## src/rtl/cpu_flash_bridge_if.sv

```systemverilog
// Bus bundle between the 6809 / flash controller side and cpu_flash_bridge.
// master drives the CPU and controller inputs; slave is the bridge itself.
interface cpu_flash_bridge_if;
  logic        i_E;
  logic [15:0] i_ADDRESS_BUS;
  logic        i_RW;
  logic        i_MemoryReady;
  logic [7:0]  i_spi_data;
  logic        o_spi_ce;
  logic        o_MRDY;
  logic [7:0]  o_cpu_data;
  logic        o_data_oe;
  logic        o_error;

  modport master (
    output i_E, i_ADDRESS_BUS, i_RW, i_MemoryReady, i_spi_data,
    input  o_spi_ce, o_MRDY, o_cpu_data, o_data_oe, o_error
  );

  modport slave (
    input  i_E, i_ADDRESS_BUS, i_RW, i_MemoryReady, i_spi_data,
    output o_spi_ce, o_MRDY, o_cpu_data, o_data_oe, o_error
  );
endinterface

```

## src/rtl/cpu_flash_bridge.sv

```systemverilog
// Stretches 6809 cycles in the flash window while a serial flash controller fetches the byte.
// Optional macro FLASH_WRITE_PROTECT_EN rejects window writes and flags them on o_error.
module cpu_flash_bridge #(
  parameter logic [3:0] WINDOW_BASE  = 4'hE,
  parameter int         ACK_TIMEOUT  = 16,
  parameter int         BUSY_TIMEOUT = 255
) (
  input  logic              clk,
  input  logic              reset,
  cpu_flash_bridge_if.slave bus
);

  typedef enum logic [1:0] {IDLE, REQ, BUSY, HOLD} state_e;

  localparam logic [7:0] ACK_LAST  = 8'(ACK_TIMEOUT - 1);
  localparam logic [7:0] BUSY_LAST = 8'(BUSY_TIMEOUT - 1);

  state_e     state_q, state_d;
  logic       eMeta_q, eSync_q, eDelay_q;
  logic       rw_q, rw_d;
  logic [7:0] cnt_q, cnt_d;
  logic       spiCe_q, spiCe_d;
  logic       mrdy_q, mrdy_d;
  logic [7:0] cpuData_q, cpuData_d;
  logic       dataOe_q, dataOe_d;
  logic       error_q, error_d;

  logic       eRise, eFall, windowHit, blockWrite;
  logic [7:0] cntInc;

  assign eRise     = eSync_q & ~eDelay_q;
  assign eFall     = ~eSync_q & eDelay_q;
  assign windowHit = (bus.i_ADDRESS_BUS[15:12] == WINDOW_BASE);
  assign cntInc    = (cnt_q == 8'hFF) ? cnt_q : cnt_q + 8'd1;

`ifdef FLASH_WRITE_PROTECT_EN
  assign blockWrite = ~bus.i_RW;
`else
  assign blockWrite = 1'b0;
`endif

  always_ff @(posedge clk) begin
    if (!reset) begin
      state_q   <= IDLE;
      eMeta_q   <= 1'b0;
      eSync_q   <= 1'b0;
      eDelay_q  <= 1'b0;
      rw_q      <= 1'b1;
      cnt_q     <= 8'h00;
      spiCe_q   <= 1'b0;
      mrdy_q    <= 1'b1;
      cpuData_q <= 8'h00;
      dataOe_q  <= 1'b0;
      error_q   <= 1'b0;
    end else begin
      state_q   <= state_d;
      eMeta_q   <= bus.i_E;
      eSync_q   <= eMeta_q;
      eDelay_q  <= eSync_q;
      rw_q      <= rw_d;
      cnt_q     <= cnt_d;
      spiCe_q   <= spiCe_d;
      mrdy_q    <= mrdy_d;
      cpuData_q <= cpuData_d;
      dataOe_q  <= dataOe_d;
      error_q   <= error_d;
    end
  end

  always_comb begin
    state_d   = state_q;
    rw_d      = rw_q;
    cnt_d     = cnt_q;
    spiCe_d   = spiCe_q;
    mrdy_d    = mrdy_q;
    cpuData_d = cpuData_q;
    dataOe_d  = dataOe_q;
    error_d   = error_q;

    case (state_q)
      IDLE: begin
        if (eRise && windowHit) begin
          if (blockWrite) begin
            error_d = 1'b1;
          end else begin
            rw_d     = bus.i_RW;
            cnt_d    = 8'h00;
            spiCe_d  = 1'b1;
            mrdy_d   = 1'b0;
            dataOe_d = 1'b0;
            state_d  = REQ;
          end
        end
      end
      REQ: begin
        if (!bus.i_MemoryReady) begin
          spiCe_d = 1'b0;
          cnt_d   = 8'h00;
          state_d = BUSY;
        end else if (cnt_q >= ACK_LAST) begin
          error_d   = 1'b1;
          spiCe_d   = 1'b0;
          mrdy_d    = 1'b1;
          cpuData_d = 8'hFF;
          dataOe_d  = 1'b0;
          state_d   = HOLD;
        end else begin
          cnt_d = cntInc;
        end
      end
      BUSY: begin
        if (bus.i_MemoryReady) begin
          if (rw_q) cpuData_d = bus.i_spi_data;
          mrdy_d   = 1'b1;
          dataOe_d = rw_q;
          state_d  = HOLD;
        end else if (cnt_q >= BUSY_LAST) begin
          error_d   = 1'b1;
          spiCe_d   = 1'b0;
          mrdy_d    = 1'b1;
          cpuData_d = 8'hFF;
          dataOe_d  = 1'b0;
          state_d   = HOLD;
        end else begin
          cnt_d = cntInc;
        end
      end
      HOLD: begin
        // Only the end of the CPU cycle releases the bus; a fresh E-rise here is dropped.
        if (eFall) begin
          dataOe_d = 1'b0;
          state_d  = IDLE;
        end
      end
      default: state_d = IDLE;
    endcase
  end

  assign bus.o_spi_ce   = spiCe_q;
  assign bus.o_MRDY     = mrdy_q;
  assign bus.o_cpu_data = cpuData_q;
  assign bus.o_data_oe  = dataOe_q;
  assign bus.o_error    = error_q;

endmodule

```

## src/flat_wrapper.sv

```systemverilog
// flat-port wrapper written by rule: the top's interface ports become plain ports
module cpu_flash_bridge_flat 
#(
  parameter logic [3:0] WINDOW_BASE  = 4'hE,
  parameter int         ACK_TIMEOUT  = 16,
  parameter int         BUSY_TIMEOUT = 255
)
  (clk, reset, bus_i_E, bus_i_ADDRESS_BUS, bus_i_RW, bus_i_MemoryReady, bus_i_spi_data, bus_o_spi_ce, bus_o_MRDY, bus_o_cpu_data, bus_o_data_oe, bus_o_error);
  cpu_flash_bridge_if bus_i ();
  input  logic clk;
  input  logic reset;
  input wire logic [$bits(bus_i.i_E)-1:0] bus_i_E;
  input wire logic [$bits(bus_i.i_ADDRESS_BUS)-1:0] bus_i_ADDRESS_BUS;
  input wire logic [$bits(bus_i.i_RW)-1:0] bus_i_RW;
  input wire logic [$bits(bus_i.i_MemoryReady)-1:0] bus_i_MemoryReady;
  input wire logic [$bits(bus_i.i_spi_data)-1:0] bus_i_spi_data;
  output wire logic [$bits(bus_i.o_spi_ce)-1:0] bus_o_spi_ce;
  output wire logic [$bits(bus_i.o_MRDY)-1:0] bus_o_MRDY;
  output wire logic [$bits(bus_i.o_cpu_data)-1:0] bus_o_cpu_data;
  output wire logic [$bits(bus_i.o_data_oe)-1:0] bus_o_data_oe;
  output wire logic [$bits(bus_i.o_error)-1:0] bus_o_error;
  assign bus_i.i_E = bus_i_E;
  assign bus_i.i_ADDRESS_BUS = bus_i_ADDRESS_BUS;
  assign bus_i.i_RW = bus_i_RW;
  assign bus_i.i_MemoryReady = bus_i_MemoryReady;
  assign bus_i.i_spi_data = bus_i_spi_data;
  assign bus_o_spi_ce = bus_i.o_spi_ce;
  assign bus_o_MRDY = bus_i.o_MRDY;
  assign bus_o_cpu_data = bus_i.o_cpu_data;
  assign bus_o_data_oe = bus_i.o_data_oe;
  assign bus_o_error = bus_i.o_error;
  cpu_flash_bridge #(.WINDOW_BASE(WINDOW_BASE), .ACK_TIMEOUT(ACK_TIMEOUT), .BUSY_TIMEOUT(BUSY_TIMEOUT)) u_core (.clk(clk), .reset(reset), .bus(bus_i));
endmodule
```

## config.mk

```make
export PLATFORM = ihp-sg13g2
export DESIGN_NAME = cpu_flash_bridge_flat
export DESIGN_NICKNAME = d
export VERILOG_FILES = /design/src/rtl/cpu_flash_bridge_if.sv /design/src/rtl/cpu_flash_bridge.sv /design/src/flat_wrapper.sv
export SDC_FILE = /design/constraint.sdc
export NUM_CORES = 1
export LEC_CHECK = 0
export ABC_AREA = 1
export BUFFER_PORTS_ARGS = -buffer_cell sg13g2_buf_4
export CORE_UTILIZATION = 50
export CTS_CLUSTER_SIZE = 6
export DETAILED_ROUTE_END_ITERATION = 7
export PLACE_DENSITY_LB_ADDON = 0.12
export SLEW_MARGIN = 10
export SYNTH_ARGS = -nofsm -noshare
export SYNTH_HDL_FRONTEND = slang
export SYNTH_SLANG_ARGS = --single-unit
```

## constraint.sdc

```tcl
create_clock -name clk -period 2.75 [get_ports clk]
set_clock_uncertainty 0.1 [all_clocks]
set_input_delay 0.55 -clock clk [delete_from_list [all_inputs] [get_ports clk]]
set_output_delay 0.55 -clock clk [all_outputs]
set_load 0.1 [all_outputs]
```

Word level (Yosys, flattened, before mapping)
Cells that the tools add are included.
{"block": "totals", "ff_bits": 26, "input_bits": 29, "output_inout_bits": 12, "word_cells": 84}
{"block": "classes", "addsub": 1, "order_cmp": 2, "eq_ne": 16, "muxes": 38, "bitwise_logic": 4, "reduce_logical": 12}
{"cell": "$mux 8", "n": 11}
{"cell": "$reduce_and 5->1", "n": 6}
{"cell": "$pmux 8 s3", "n": 1}
{"cell": "$pmux 8 s2", "n": 1}
{"cell": "$mux 1", "n": 14}
{"cell": "$mux 2", "n": 6}
{"cell": "$ne 3x2->1 const B", "n": 3}
{"cell": "$add 8x1->8 const B", "n": 1}
{"cell": "$eq 8x8->1 const B", "n": 1}
{"cell": "$ge 8x4->1 const B", "n": 1}
{"cell": "$ge 8x8->1 const B", "n": 1}
{"cell": "$ne 2x1->1 const B", "n": 4}
{"cell": "$pmux 2 s4", "n": 1}
{"cell": "$ne 2x2->1 const B", "n": 3}
{"cell": "$pmux 1 s3", "n": 2}
{"cell": "$eq 2x2->1 const B", "n": 2}
{"cell": "$eq 4x4->1 const B", "n": 1}
{"cell": "$pmux 1 s4", "n": 1}
{"cell": "$reduce_and 4->1", "n": 1}
{"cell": "$ne 3x3->1 const B", "n": 1}
{"cell": "$reduce_bool 3->1", "n": 1}
{"cell": "$and 1x1->1", "n": 2}
{"cell": "$eq 2x1->1 const B", "n": 1}
{"cell": "$logic_not 2->1", "n": 1}
{"cell": "5 further kinds", "n": 6}

Longest topological paths before layout
Gate-level depths: netlist (run 1).
{"block": "logic_depth", "word_depth": 5, "ltp_mapped": 10}

Least setup slack after synthesis (run 1)
Ideal clock, no wire load.
{"block": "synth_path", "path_type": "input to register", "startpoint": "input port bus_i_ADDRESS_BUS[14]", "endpoint": "register u_core.cnt_q[2]", "arrival_time_ps": 1188, "slack_ps": 1335, "stages": 8, "n_path_buf": 1, "path_cell_list": "nor2b_1 nand3_1 a21oi_2 nand3_1 buf_4 inv_8 nand2_1 a21oi_1"}
{"block": "synth_between", "elab_chain_cells": 4}
{"item": "start, declared", "line": "flat_wrapper.sv:13", "text": "input wire logic [$bits(bus_i.i_ADDRESS_BUS)-1:0] bus_i_ADDRESS_BUS;"}
{"item": "$eq 4x4->1", "line": "cpu_flash_bridge.sv:33", "text": "assign windowHit = (bus.i_ADDRESS_BUS[15:12] == WINDOW_BASE);"}
{"item": "$logic_and 1x1->1", "line": "cpu_flash_bridge.sv:82", "text": "if (eRise && windowHit) begin"}
{"item": "$ne 2x1->1 (no source line)"}
{"item": "$reduce_and 5->1 (no source line)"}
{"item": "end signal, assigned", "line": "cpu_flash_bridge.sv:61", "text": "cnt_q <= cnt_d;"}
{"item": "end, declared", "line": "cpu_flash_bridge.sv:21", "text": "logic [7:0] cnt_q, cnt_d;"}
Every way passes these cells.
A chain may end at the register's enable or synchronous reset.

Worst setup path in the final report (run 1)
{"block": "layout_path", "startpoint": "input port bus_i_ADDRESS_BUS[14]", "endpoint": "register u_core.cnt_q[0]"}
The elaborated chain is that of the path after synthesis.

==> results.txt, run 1 <==
----------------------------------------------------
[Clock network]
  Sink count of the clock tree ... 26
  Maximum buffer depth of the clock tree ... 2
  Clock buffers created by TritonCTS ... 5
  Clk Latency, worst-skew pair ... 0.20 ns
  Clock tree root driver cell ... sg13g2_buf_4
  CTS tree ... built
  Hold_buf cts ... 0
  Depth of the CTS H-tree ... 2
  Number of resized instances in the post-cts repair step ... 0
  Clock transition at the registers of the reported paths ... 0.05 ns
  Setup Buffers After CTS ... 0

[Flow run]
  Max Cap Viol ... 0

[Final layout]
  Combined area of the multi-input logic cells ... 0.00135 mm2
  Register Area ... 0.00127 mm2
  Area added between synthesis and finish ... 23.4%
  Proportion of layout cells with a drive suffix above 1 ... 23.0%
  Number of diodes ... 0
  Final cell area excluding filler cells ... 0.00349 mm2
  Final layout net count ... 298
  Filler Cell Count ... 302

[STA]
  Post-layout min period ... 1.73 ns
  Hold Fails Final Rpt ... 0
  Worst-case setup margin in the final layout ... 1.02 ns
  Final Slew Violations ... 0
  Summed negative setup slack over all endpoints ... 0 ns
  Normalized max-slew margin ... 86.9%
  Fin crit share ... 62.9%
  Setup repair after global routing missed its margin ... no
  Max Clock Freq ... 0.578 GHz
  Pin slew with the least headroom to its limit ... 0.329 ns
  Max-fanout violation count ... 0
  Number of setup violations in the final report ... 0

[Yosys]
  Post-synthesis sequential area ratio ... 45.0%
  Distinct cells, synth ... 25
  Gate count of the mapped netlist ... 208
  Average instance area after synthesis ... 13.6 um2
  Yosys warns ... 1
  Synthesis-stage register bit count ... 26
  Post-Synthesis Cell Area ... 0.00283 mm2

[Floorplanning]
  Die outline area ... 0.0121 mm2
  Starting density of the core ... 52.6%
  Rows ... 19
  Die H ... 110 um
  Core Region ... 0.00538 mm2
  Number of well taps ... 0
  Io pins ... 41
  Die X-Extent ... 110 um

[Route]
  Metal4 routed wirelength ... 93 um
  Via-per-instance ratio ... 5.18
  Average wire length per cell after detail routing ... 18.2 um
  Length of routed Metal3 wiring ... 2.24 mm
  Drt initial violations ... 96
  Via total after detailed routing ... 1393
  Length of the first detailed-routing pass in iterations ... 4
  # DRC ... 0
  Antenna-violating nets left ... 0
  Drt total wl ... 4.89 mm
  Metal2 wire length ... 2.56 mm
  Top routing layer used ... Metal4

[Placed design]
  Worst slack at placement ... 0.804 ns
  Gpl congestion ... 0.504
  Placed wire-length estimate after detailed placement ... 3.90 mm
  Instance area after placement ... 0.00341 mm2
  Quantity of I/O buffers inserted on ports ... 28

[Critical path]
  Worst endpoint required time ... 2.72 ns
  CP Max Fanout ... 8
  Data arrival, critical path ... 1.70 ns
  Capturing element type of the critical path ... flop
  Critical Setup Path Class ... input pin to flop
  Register-to-Register Setup Slack ... 1.22 ns
  Reg2reg path depth ... 9
  Startpoint class of the critical path ... input pin

[Pwr]
  Static leakage power ... 132 nW
  Total power per unit cell area ... 453 mW/mm2
  Worst VDD drop ... 4.94 mV

[Global routing]
  Maximum number of pins on one net before global-route repair ... 9
  Global-route wire length before repair ... 8.37 mm
  Overflow left after global routing ... 0
  Number of antenna violations at the first check in global routing ... 0
  Vias in the first global route ... 1499
  Gr usage total ... 6.05%

[Status]
  Run status ... finished clean

[Worst hold path]
  Hold Crit Class ... flop to flop
  Number of cells traversed by the worst hold path ... 2

----------------------------------------------------
==> worst max-delay path, cell delays in order <==
cell            delay (ns)
sg13g2_buf_4          0.06
sg13g2_nor2b_1        0.09
sg13g2_nand3_1        0.17
sg13g2_a21oi_2        0.14
sg13g2_nand3_1        0.31
sg13g2_buf_1          0.20
sg13g2_inv_8          0.05
sg13g2_nand2_1        0.05
sg13g2_a21oi_1        0.08
==> cell usage in the layout (no fill, tap or decap) <==
| master | n |
|---|---|
| sg13g2_buf_1 | 6 |
| sg13g2_inv_8 | 1 |
| sg13g2_nand2_1 | 40 |
| sg13g2_tiehi | 26 |
| sg13g2_inv_2 | 2 |
| sg13g2_o21ai_1 | 4 |
| sg13g2_nand4_1 | 9 |
| sg13g2_nand3_1 | 9 |
| sg13g2_nor3_1 | 2 |
| sg13g2_nor2b_2 | 1 |
| sg13g2_nor2_2 | 6 |
| sg13g2_dfrbpq_1 | 26 |
| sg13g2_nand2_2 | 15 |
| sg13g2_xnor2_1 | 2 |
| sg13g2_xor2_1 | 1 |
| sg13g2_inv_4 | 1 |
| sg13g2_a21oi_2 | 3 |
| sg13g2_buf_4 | 33 |
| sg13g2_nor2b_1 | 4 |
| sg13g2_nand2b_1 | 1 |
| sg13g2_a22oi_1 | 1 |
| sg13g2_inv_1 | 21 |
| sg13g2_nor2_1 | 33 |
| sg13g2_a21oi_1 | 22 |
==> synthesized netlist by cell type <==
cell type        instances  area (um2)
sg13g2_nand2_1          40         290
sg13g2_nor2_1           33         240
sg13g2_dfrbpq_1         26        1270
sg13g2_a21oi_1          22         200
sg13g2_inv_1            19         103
sg13g2_nand2_2          15         163
sg13g2_nand3_1           9        81.6
sg13g2_nand4_1           9        98.0
sg13g2_nor2_2            6        65.3
sg13g2_nor2b_1           4        36.3
sg13g2_o21ai_1           4        36.3
sg13g2_a21oi_2           3        43.5
sg13g2_buf_1             2        14.5
sg13g2_buf_4             2        29.0
sg13g2_inv_2             2        14.5
sg13g2_nor3_1            2        18.1
sg13g2_xnor2_1           2        29.0
sg13g2_a22oi_1           1        10.8
sg13g2_buf_2             1        9.07
sg13g2_inv_4             1        10.9
sg13g2_inv_8             1        18.1
sg13g2_nand2b_1          1        9.07
sg13g2_nor2b_2           1        12.7
sg13g2_tiehi             1        7.26
sg13g2_xor2_1            1        14.5
==> cell families after synthesis <==
family	share of synthesized area, %
other	0.257
buffers and inverters	7.06
AND/OR/NAND/NOR	35.9
flip-flops	45.0
AO/OA/AOI/OAI	10.3
XOR/XNOR	1.54
==> per-stage QoR <==
| step | util, % | power (W) | hold slack, ns | instances |
|---|---|---|---|---|
| 4_1_cts | 64.9 | 0.00159 | 0.165 | 269 |
| 3_3_place_gp | 63.4 | 0.00142 | 0.144 | 262 |
| 2_1_floorplan | - | 0.00125 | 0.141 | 233 |
| 6_report | 64.9 | 0.00158 | 0.162 | 269 |
| 5_1_grt | 64.9 | 0.00168 | 0.182 | 269 |
| 3_5_place_dp | 63.4 | 0.00144 | 0.152 | 262 |
==> per-layer routing <==
metal,vias to the layer above,GRT usage (%)
Metal1,778,-
Metal2,596,14.6
Metal3,19,10.1
Metal5,-,0
Metal4,0,0
==> path summary, 6_finish.rpt <==
check,startpoint,end
max,bus_i_ADDRESS_BUS[14],u_core.cnt_q[0]
min,u_core.eMeta_q,u_core.eSync_q
max reg2reg,u_core.eSync_q,u_core.cnt_q[0]
min reg2reg,u_core.eMeta_q,u_core.eSync_q
==> flip-flops by register name (all words and copies together) (netlist names) <==
name and count:
u_core.bus.o_spi_ce 1, u_core.bus.o_cpu_data 8, u_core.cnt_q 8, u_core.bus.o_data_oe 1
u_core.eDelay_q 1, u_core.bus.o_error 1, u_core.eMeta_q 1, u_core.state_q 2
u_core.rw_q 1, u_core.bus.o_MRDY 1, u_core.eSync_q 1
==> cell type report <==
type / instances / share of cell area (%)
sequential: 26 / 36.5
inverter: 23 / 4.21
clock inverter: 2 / 0.312
multi-input combinational: 153 / 38.6
tie: 26 / 5.41
clock buffer: 5 / 2.08
timing repair buffer: 34 / 12.9
==> power by group <==
part | switching (W) | internal [W]
clock | 0.0000815 | 0.0000694
sequential | 0.0000411 | 0.000637
combinational | 0.000540 | 0.000211
total | 0.000663 | 0.000918
Power figures use the tool's default switching activity.
==> inputs of run 2 (changes only) <==
--- a/config.mk
+++ b/config.mk
@@ -5,7 +5,7 @@
 export SDC_FILE = /design/constraint.sdc
 export NUM_CORES = 1
 export LEC_CHECK = 0
-export ABC_AREA = 1
+export ABC_AREA = 0
 export BUFFER_PORTS_ARGS = -buffer_cell sg13g2_buf_4
 export CORE_UTILIZATION = 50
 export CTS_CLUSTER_SIZE = 6
==> constraint.sdc (replaced) <==
create_clock -name clk -period 1.75 [get_ports clk]
set_clock_uncertainty 0.1 [all_clocks]
set_input_delay 0.35 -clock clk [delete_from_list [all_inputs] [get_ports clk]]
set_output_delay 0.35 -clock clk [all_outputs]
set_load 0.1 [all_outputs]
==> run 2 against run 1 <==
Effect of this change: routed wire length fell by 0.80%; via count fell by 2.7%; utilization rose by 2.3 points; final area fell by 5.0%; sequential share of layout area rose by 1.9 points; critical endpoint is now u_core.cnt_q[5].
==> results.txt, run 2 <==
----------------------------------------------------
[Status]
  Run status ... finished clean

[Final layout]
  Area added between synthesis and finish ... 25.3%
  Proportion of layout cells with a drive suffix above 1 ... 14.0% (-9.0 points)
  Number of diodes ... 0 (unchanged)
  Filler Cell Count ... 247 (-18%)
  Highest-count cells in the layout ignoring fill and taps ... 33 x sg13g2_buf_4, 27 x sg13g2_o21ai_1, 26 x sg13g2_dfrbpq_1, 26 x sg13g2_tiehi, 17 x sg13g2_inv_1
  Commonest non-fill, non-tap cell in the layout ... sg13g2_buf_4
  Count of non-filler cells in the finished layout ... 242 (-10%)
  Final layout net count ... 271 (-9.1%)
  Combined area of the multi-input logic cells ... 0.00117 mm2 (-13%)
  Final cell area excluding filler cells ... 0.00332 mm2 (-5.0%)
  Register Area ... 0.00127 mm2 (unchanged)

[Yosys]
  Largest area contributor in the synthesized netlist ... sg13g2_dfrbpq_1
  Post-synthesis sequential area ratio ... 48.1% (+3.1 points)
  Synthesis-stage register bit count ... 26 (unchanged)
  Distinct cells, synth ... 26 (+4.0%)
  Yosys warns ... 1 (unchanged)
  Synth cell count leaders ... 27 x sg13g2_o21ai_1, 26 x sg13g2_dfrbpq_1, 16 x sg13g2_a21oi_1
  Gate count of the mapped netlist ... 178 (-14%)
  Leading cell types by total area after synthesis ... sg13g2_dfrbpq_1 48%, sg13g2_o21ai_1 9.3%, sg13g2_a21oi_1 5.5%
  Flip-flop cell with the highest count after synthesis ... sg13g2_dfrbpq_1
  Most numerous cell in the Yosys netlist ... sg13g2_o21ai_1
  Post-Synthesis Cell Area ... 0.00265 mm2 (-6.4%)
  Area share of the largest cell type after synthesis ... 48.1% (+3.1 points)
  Average instance area after synthesis ... 14.9 um2 (+9.4%)

[Global routing]
  Maximum number of pins on one net before global-route repair ... 9 (unchanged)
  Most utilized layer in the global route result ... Metal2
  Global-route wire length before repair ... 7.76 mm (-7.3%)
  Gr usage total ... 6.12% (+0.068 points)
  Number of antenna violations at the first check in global routing ... 0 (unchanged)
  Vias in the first global route ... 1402 (-6.5%)
  Overflow left after global routing ... 0 (unchanged)
  Metal2 track demand over resource in global routing ... 15.3% (+0.68 points)
  Metal3 Use GR ... 9.63% (-0.51 points)
  Routing usage on Metal4 ... 0.254% (+0.25 points)

[Route]
  Drt total wl ... 4.85 mm (-0.80%)
  Length of the first detailed-routing pass in iterations ... 4 (unchanged)
  Via total after detailed routing ... 1356 (-2.7%)
  Length of routed Metal3 wiring ... 2.11 mm (-5.5%)
  Metal4 routed wirelength ... 205 um (+120%)
  Metal2 wire length ... 2.54 mm (-0.98%)
  Antenna-violating nets left ... 0 (unchanged)
  Via-per-instance ratio ... 5.60 (+8.2%)
  Drt initial violations ... 73 (-24%)
  Average wire length per cell after detail routing ... 20.1 um (+10%)
  # DRC ... 0 (unchanged)

[Critical path]
  CP Max Fanout ... 8 (unchanged)
  Critical Setup Path Class ... flop to flop
  Reg-to-reg critical path startpoint ... u_core.cnt_q[4]
  Capturing element type of the critical path ... flop
  Critical path startpoint ... u_core.cnt_q[4]
  Data arrival, critical path ... 1.46 ns (-0.24 ns)
  Worst endpoint required time ... 1.72 ns (-1.00 ns)
  Startpoint class of the critical path ... flop

[STA]
  Summed negative setup slack over all endpoints ... 0 ns (unchanged)
  Max Clock Freq ... 0.671 GHz
  Max-fanout violation count ... 0 (unchanged)
  Hold Fails Final Rpt ... 0 (unchanged)
  Pin slew with the least headroom to its limit ... 0.319 ns (-0.00972 ns)
  Normalized max-slew margin ... 87.3% (+0.39 points)
  Fin crit share ... 85.2%
  Final Slew Violations ... 0 (unchanged)
  Number of setup violations in the final report ... 0 (unchanged)
  Post-layout min period ... 1.49 ns
  Setup repair after global routing missed its margin ... no

[Placed design]
  Total placed cells including tap cells ... 235 (-10%)
  Placed wire-length estimate after detailed placement ... 3.90 mm (about the same)
  Quantity of I/O buffers inserted on ports ... 28 (unchanged)
  Instance area after placement ... 0.00323 mm2 (-5.1%)
  Gpl congestion ... 0.512 (+1.7%)

[Clock network]
  Setup Buffers After CTS ... 0 (unchanged)
  Clk Latency, worst-skew pair ... 0.20 ns (about the same)
  Number of resized instances in the post-cts repair step ... 0 (unchanged)
  Maximum buffer depth of the clock tree ... 2 (unchanged)
  Clock buffers created by TritonCTS ... 5 (unchanged)
  CTS tree ... built
  Hold_buf cts ... 0 (unchanged)
  Clock transition at the registers of the reported paths ... 0.05 ns (about the same)
  Depth of the CTS H-tree ... 2 (unchanged)
  Sink count of the clock tree ... 26 (unchanged)
  Clock tree root driver cell ... sg13g2_buf_4

[Pwr]
  Total power per unit cell area ... 329 mW/mm2 (-27%)
  Worst VDD drop ... 2.81 mV (-43%)
  Post-route total power ... 0.00109 W (-31%)
  Static leakage power ... 119 nW (-9.6%)

[Floorplanning]
  Io pins ... 41 (unchanged)
  Core Region ... 0.00493 mm2 (-8.3%)
  Die X-Extent ... 108 um (-2.2%)
  Die H ... 108 um (-2.2%)
  Starting density of the core ... 53.7% (+1.1 points)
  Number of well taps ... 0 (unchanged)
  Die outline area ... 0.0116 mm2 (-4.4%)
  Rows ... 18 (-1)

[Worst hold path]
  Hold Crit Class ... flop to flop
  Launch instance of the worst min-delay path ... u_core.eMeta_q

[Flow run]
  Max Cap Viol ... 0 (unchanged)

----------------------------------------------------
## run 2: changes by cell type after synthesis, moves of 4 or more
cell	before	now
sg13g2_buf_1	2	8
sg13g2_o21ai_1	4	27
sg13g2_nand2_2	15	0
sg13g2_and2_1	0	6
sg13g2_inv_1	19	15
sg13g2_a21oi_1	22	16
sg13g2_a221oi_1	0	5
sg13g2_nand2_1	40	9
sg13g2_nor2_1	33	14
sg13g2_nor2_2	6	0
sg13g2_or2_1	0	5
sg13g2_nand2b_1	1	9
## run 2: per-layer routing
layer	vias to the layer above	share of wire [%]
Metal5	-	0
Metal4	0	4.2
Metal3	43	44
Metal2	577	52
Metal1	736	-
## run 2: layout make-up
cell class                 count  share of cell area (%)
clock buffer                   5                    2.19
clock inverter                 2                   0.328
inverter                      15                    2.46
multi-input combinational    125                    35.4
sequential                    26                    38.4
tie                           26                    5.69
timing repair buffer          43                    15.5
## run 2: per-stage QoR
stage / utilization, % / worst slack (ns) / hold slack (ns)
after global routing: 67.3 / 0.145 / 0.183
final: 67.3 / 0.260 / 0.171
after CTS: 67.3 / 0.282 / 0.174
after detailed placement: 65.6 / 0.234 / 0.159
after floorplan: - / 0.265 / 0.149
after global placement: 65.6 / 0.292 / 0.153
## run 2: path summary, 6_finish.rpt
path                                        end  slack, ns  depth (start not counted)
worst max-delay path            u_core.cnt_q[5]       0.26                          6
worst min-delay path             u_core.eSync_q       0.17                          1
worst max register to register  u_core.cnt_q[5]       0.26                          6
worst min register to register   u_core.eSync_q       0.17                          1
## run 2: cell families after synthesis
family / Yosys count / share of synthesized area, %
AND/OR/NAND/NOR: 73 / 24.9
AO/OA/AOI/OAI: 51 / 18.8
flip-flops: 26 / 48.1
buffers and inverters: 26 / 7.27
multiplexers: 1 / 0.685
other: 1 / 0.274
## run 2: critical path, stage by stage, from the launching register on
cell             delay (ns)
sg13g2_dfrbpq_1        0.23
sg13g2_nor4_1          0.32
sg13g2_a21oi_1         0.20
sg13g2_buf_1           0.19
sg13g2_or2_1           0.14
sg13g2_o21ai_1         0.11
sg13g2_o21ai_1         0.08
## run 2: report_power, final
part,switching (W),internal (W)
Sequential,0.00000161,0.000799
Combinational,0.0000298,0.0000265
Clock,0.000126,0.000109
==> inputs of run 3 (changes only) <==
--- a/config.mk
+++ b/config.mk
@@ -7,7 +7,7 @@
 export LEC_CHECK = 0
 export ABC_AREA = 0
 export BUFFER_PORTS_ARGS = -buffer_cell sg13g2_buf_4
-export CORE_UTILIZATION = 50
+export CORE_UTILIZATION = 52
 export CTS_CLUSTER_SIZE = 6
 export DETAILED_ROUTE_END_ITERATION = 7
 export PLACE_DENSITY_LB_ADDON = 0.12
==> run 3 against run 2 <==
Effect of this change: clock power about the same; via count up 1.7%; non-clock buffer count down 3; global-route usage up 0.52 points; register-to-register slack about the same; sequential share of layout area up 0.25 points; utilization up 0.91 points; largest cell class unchanged; critical endpoint is now u_core.cnt_q[6]; combinational power about the same; setup slack better by 0.0064 ns; clock-buffer cell count unchanged.
==> results.txt, run 3 (synthesis gave the netlist of run 2 again) <==
----------------------------------------------------
[Critical path]
  Worst path max stage delay ... 0.26 ns (-0.06 ns)
  Crit path max-delay cell type ... sg13g2_or3_1
  CP Max Fanout ... 7 (-1)
  Register-to-Register Setup Slack ... 0.27 ns (about the same)
  Critical path's most frequent cell ... sg13g2_a221oi_1
  Reg-to-reg critical path startpoint ... u_core.cnt_q[5]
  Worst endpoint required time ... 1.71 ns (about the same)
  Startpoint class of the critical path ... flop
  Capturing element type of the critical path ... flop
  Endpoint of the worst-slack reg-to-reg timing path ... u_core.cnt_q[6]
  Critical Setup Path Class ... flop to flop
  Crit path cell chain ... nand4_1 -> or3_1 -> a221oi_1 -> buf_1 -> nor2_1 -> a221oi_1
  Reg2reg path depth ... 6 (unchanged)
  Kind of cell with the highest combined delay on the critical path ... simple AND/OR/NAND/NOR gates
  Data arrival, critical path ... 1.44 ns (-0.02 ns)
  Critical path buffer and inverter count ... 1 (unchanged)

[Pwr]
  Total power per unit cell area ... 332 mW/mm2 (+0.76%)
  Clock group share of total power ... 21.6% (about the same)
  Static leakage power ... 110 nW (-7.9%)
  Internal power consumption ... 0.000934 W (about the same)
  Worst VDD drop ... 2.96 mV (+5.3%)
  Share of total power in combinational logic ... 5.2% (about the same)
  Fraction of power consumed by sequential logic ... 73.2% (about the same)
  Net Sw Frac ... 14.6% (+0.12 points)
  Reported net switching power ... 0.000159 W (+0.96%)

[Route]
  Via total after detailed routing ... 1379 (+1.7%)
  Metal2 wire length ... 2.79 mm (+10%)
  Via-per-instance ratio ... 5.77 (+3.0%)
  Length of the first detailed-routing pass in iterations ... 4 (unchanged)
  Drt total wl ... 5.02 mm (+3.4%)
  Metal4 routed wirelength ... 243 um (+19%)
  Average wire length per cell after detail routing ... 21.0 um (+4.7%)
  # DRC ... 0 (unchanged)
  Antenna-violating nets left ... 0 (unchanged)
  Drt initial violations ... 146 (+100%)
  Length of routed Metal3 wiring ... 1.95 mm (-7.7%)
  Top routing layer used ... Metal5

[STA]
  Setup repair after global routing missed its margin ... no
  Summed negative setup slack over all endpoints ... 0 ns (unchanged)
  Max-fanout violation count ... 0 (unchanged)
  Post-layout min period ... 1.48 ns (-0.00640 ns)
  Number of setup violations in the final report ... 0 (unchanged)
  Fin crit share ... 84.8% (-0.37 points)
  Final Slew Violations ... 0 (unchanged)
  Hold Fails Final Rpt ... 0 (unchanged)
  Max Clock Freq ... 0.674 GHz (+0.43%)
  Pin slew with the least headroom to its limit ... 0.321 ns (+0.00193 ns)
  Normalized max-slew margin ... 87.2% (about the same)

[Final layout]
  Register Area ... 0.00127 mm2 (unchanged)
  Final design utilization ... 68.2% (+0.91 points)
  Filler Cell Count ... 261 (+5.7%)
  Proportion of layout cells with a drive suffix above 1 ... 14.2% (+0.18 points)
  Number of diodes ... 0 (unchanged)
  Combined area of the multi-input logic cells ... 0.00117 mm2 (unchanged)
  Final layout net count ... 268 (-1.1%)
  Final cell area excluding filler cells ... 0.00329 mm2 (-0.66%)
  Area added between synthesis and finish ... 24.5%
  Highest-count cells in the layout ignoring fill and taps ... 33 x sg13g2_buf_4, 27 x sg13g2_o21ai_1, 26 x sg13g2_dfrbpq_1, 26 x sg13g2_tiehi, 17 x sg13g2_inv_1
  Commonest non-fill, non-tap cell in the layout ... sg13g2_buf_4

[Placed design]
  Gpl congestion ... 0.495 (-3.3%)
  Quantity of I/O buffers inserted on ports ... 28 (unchanged)
  Instance area after placement ... 0.00321 mm2 (-0.67%)
  Placed wire-length estimate after detailed placement ... 4.00 mm (+2.6%)

[Worst hold path]
  Hold Crit Class ... flop to flop
  Worst Hold Endpoint ... u_core.eSync_q
  Number of cells traversed by the worst hold path ... 1 (unchanged)
  Launch instance of the worst min-delay path ... u_core.eMeta_q

[Global routing]
  Overflow left after global routing ... 0 (unchanged)
  Maximum number of pins on one net before global-route repair ... 9 (unchanged)
  Global-route wire length before repair ... 8.04 mm (+3.5%)
  Number of antenna violations at the first check in global routing ... 0 (unchanged)
  Vias in the first global route ... 1332 (-5.0%)
  Gr usage total ... 6.64% (+0.52 points)

[Clock network]
  Hold_buf cts ... 0 (unchanged)
  Clk Latency, worst-skew pair ... 0.20 ns (about the same)
  Clock transition at the registers of the reported paths ... 0.05 ns (about the same)
  Setup Buffers After CTS ... 0 (unchanged)
  Depth of the CTS H-tree ... 2 (unchanged)
  CTS tree ... built
  Sink count of the clock tree ... 26 (unchanged)
  Maximum buffer depth of the clock tree ... 2 (unchanged)
  Clock buffers created by TritonCTS ... 5 (unchanged)
  Number of resized instances in the post-cts repair step ... 0 (unchanged)
  Clock tree root driver cell ... sg13g2_buf_4

[Floorplanning]
  Number of well taps ... 0 (unchanged)
  Rows ... 18 (unchanged)
  Starting density of the core ... 54.8% (+1.1 points)
  Die X-Extent ... 106 um (-1.3%)
  Core Region ... 0.00483 mm2 (-2.0%)
  Die H ... 106 um (-1.3%)
  Die outline area ... 0.0113 mm2 (-2.6%)
  Io pins ... 41 (unchanged)

[Flow run]
  Max Cap Viol ... 0 (unchanged)

[Status]
  Run status ... finished clean

----------------------------------------------------
-- run 3: cell types whose count changed in the layout (fill, tap and decap cells not counted) --
| cell | before | now |
|---|---|---|
| sg13g2_buf_1 | 15 | 12 |
-- run 3: cell type report --
type                    instances  area share [%]
flip-flops and latches         26            38.7
clock buffers                   5            2.20
multi-input cells             125            35.6
tie cells                      26            5.73
repair buffers                 40            15.0
inverters                      15            2.48
clock inverters                 2           0.330
-- run 3: per-stage QoR --
step	power [W]	hold WS, ns	cells	setup WS (ns)
6_report	0.00109	0.170	239	0.266
5_1_grt	0.00113	0.181	239	0.163
4_1_cts	0.00110	0.176	239	0.271
3_5_place_dp	0.000866	0.156	232	0.293
3_3_place_gp	0.000864	0.158	232	0.324
2_1_floorplan	0.000840	0.149	203	0.265
-- run 3: power by group through the flow --
stage          sequential, W  clock (W)  combinational [W]
2_1_floorplan       0.000814          0          0.0000258
3_3_place_gp        0.000811          0          0.0000529
3_5_place_dp        0.000811          0          0.0000549
4_1_cts             0.000800   0.000249          0.0000553
5_1_grt             0.000799   0.000270          0.0000623
6_report            0.000800   0.000237          0.0000564
-- run 3: layer usage --
metal   vias up  GRT usage, %
Metal1      731             -
Metal2      597          18.5
Metal3       49          9.17
Metal4        2             0
Metal5        -             0
-- run 3: worst max-delay path by stage --
| stage | to | start | depth (start not counted) |
|---|---|---|---|
| 4_1_cts | u_core.cnt_q[6] | u_core.cnt_q[5] | 6 |
| 5_1_grt | u_core.cnt_q[6] | u_core.cnt_q[5] | 6 |
| 2_1_floorplan | u_core.cnt_q[0] | u_core.cnt_q[5] | 8 |
| 3_5_place_dp | u_core.cnt_q[6] | u_core.cnt_q[5] | 6 |
| 6_report | u_core.cnt_q[6] | u_core.cnt_q[5] | 6 |
| 3_3_place_gp | u_core.cnt_q[6] | u_core.cnt_q[5] | 6 |
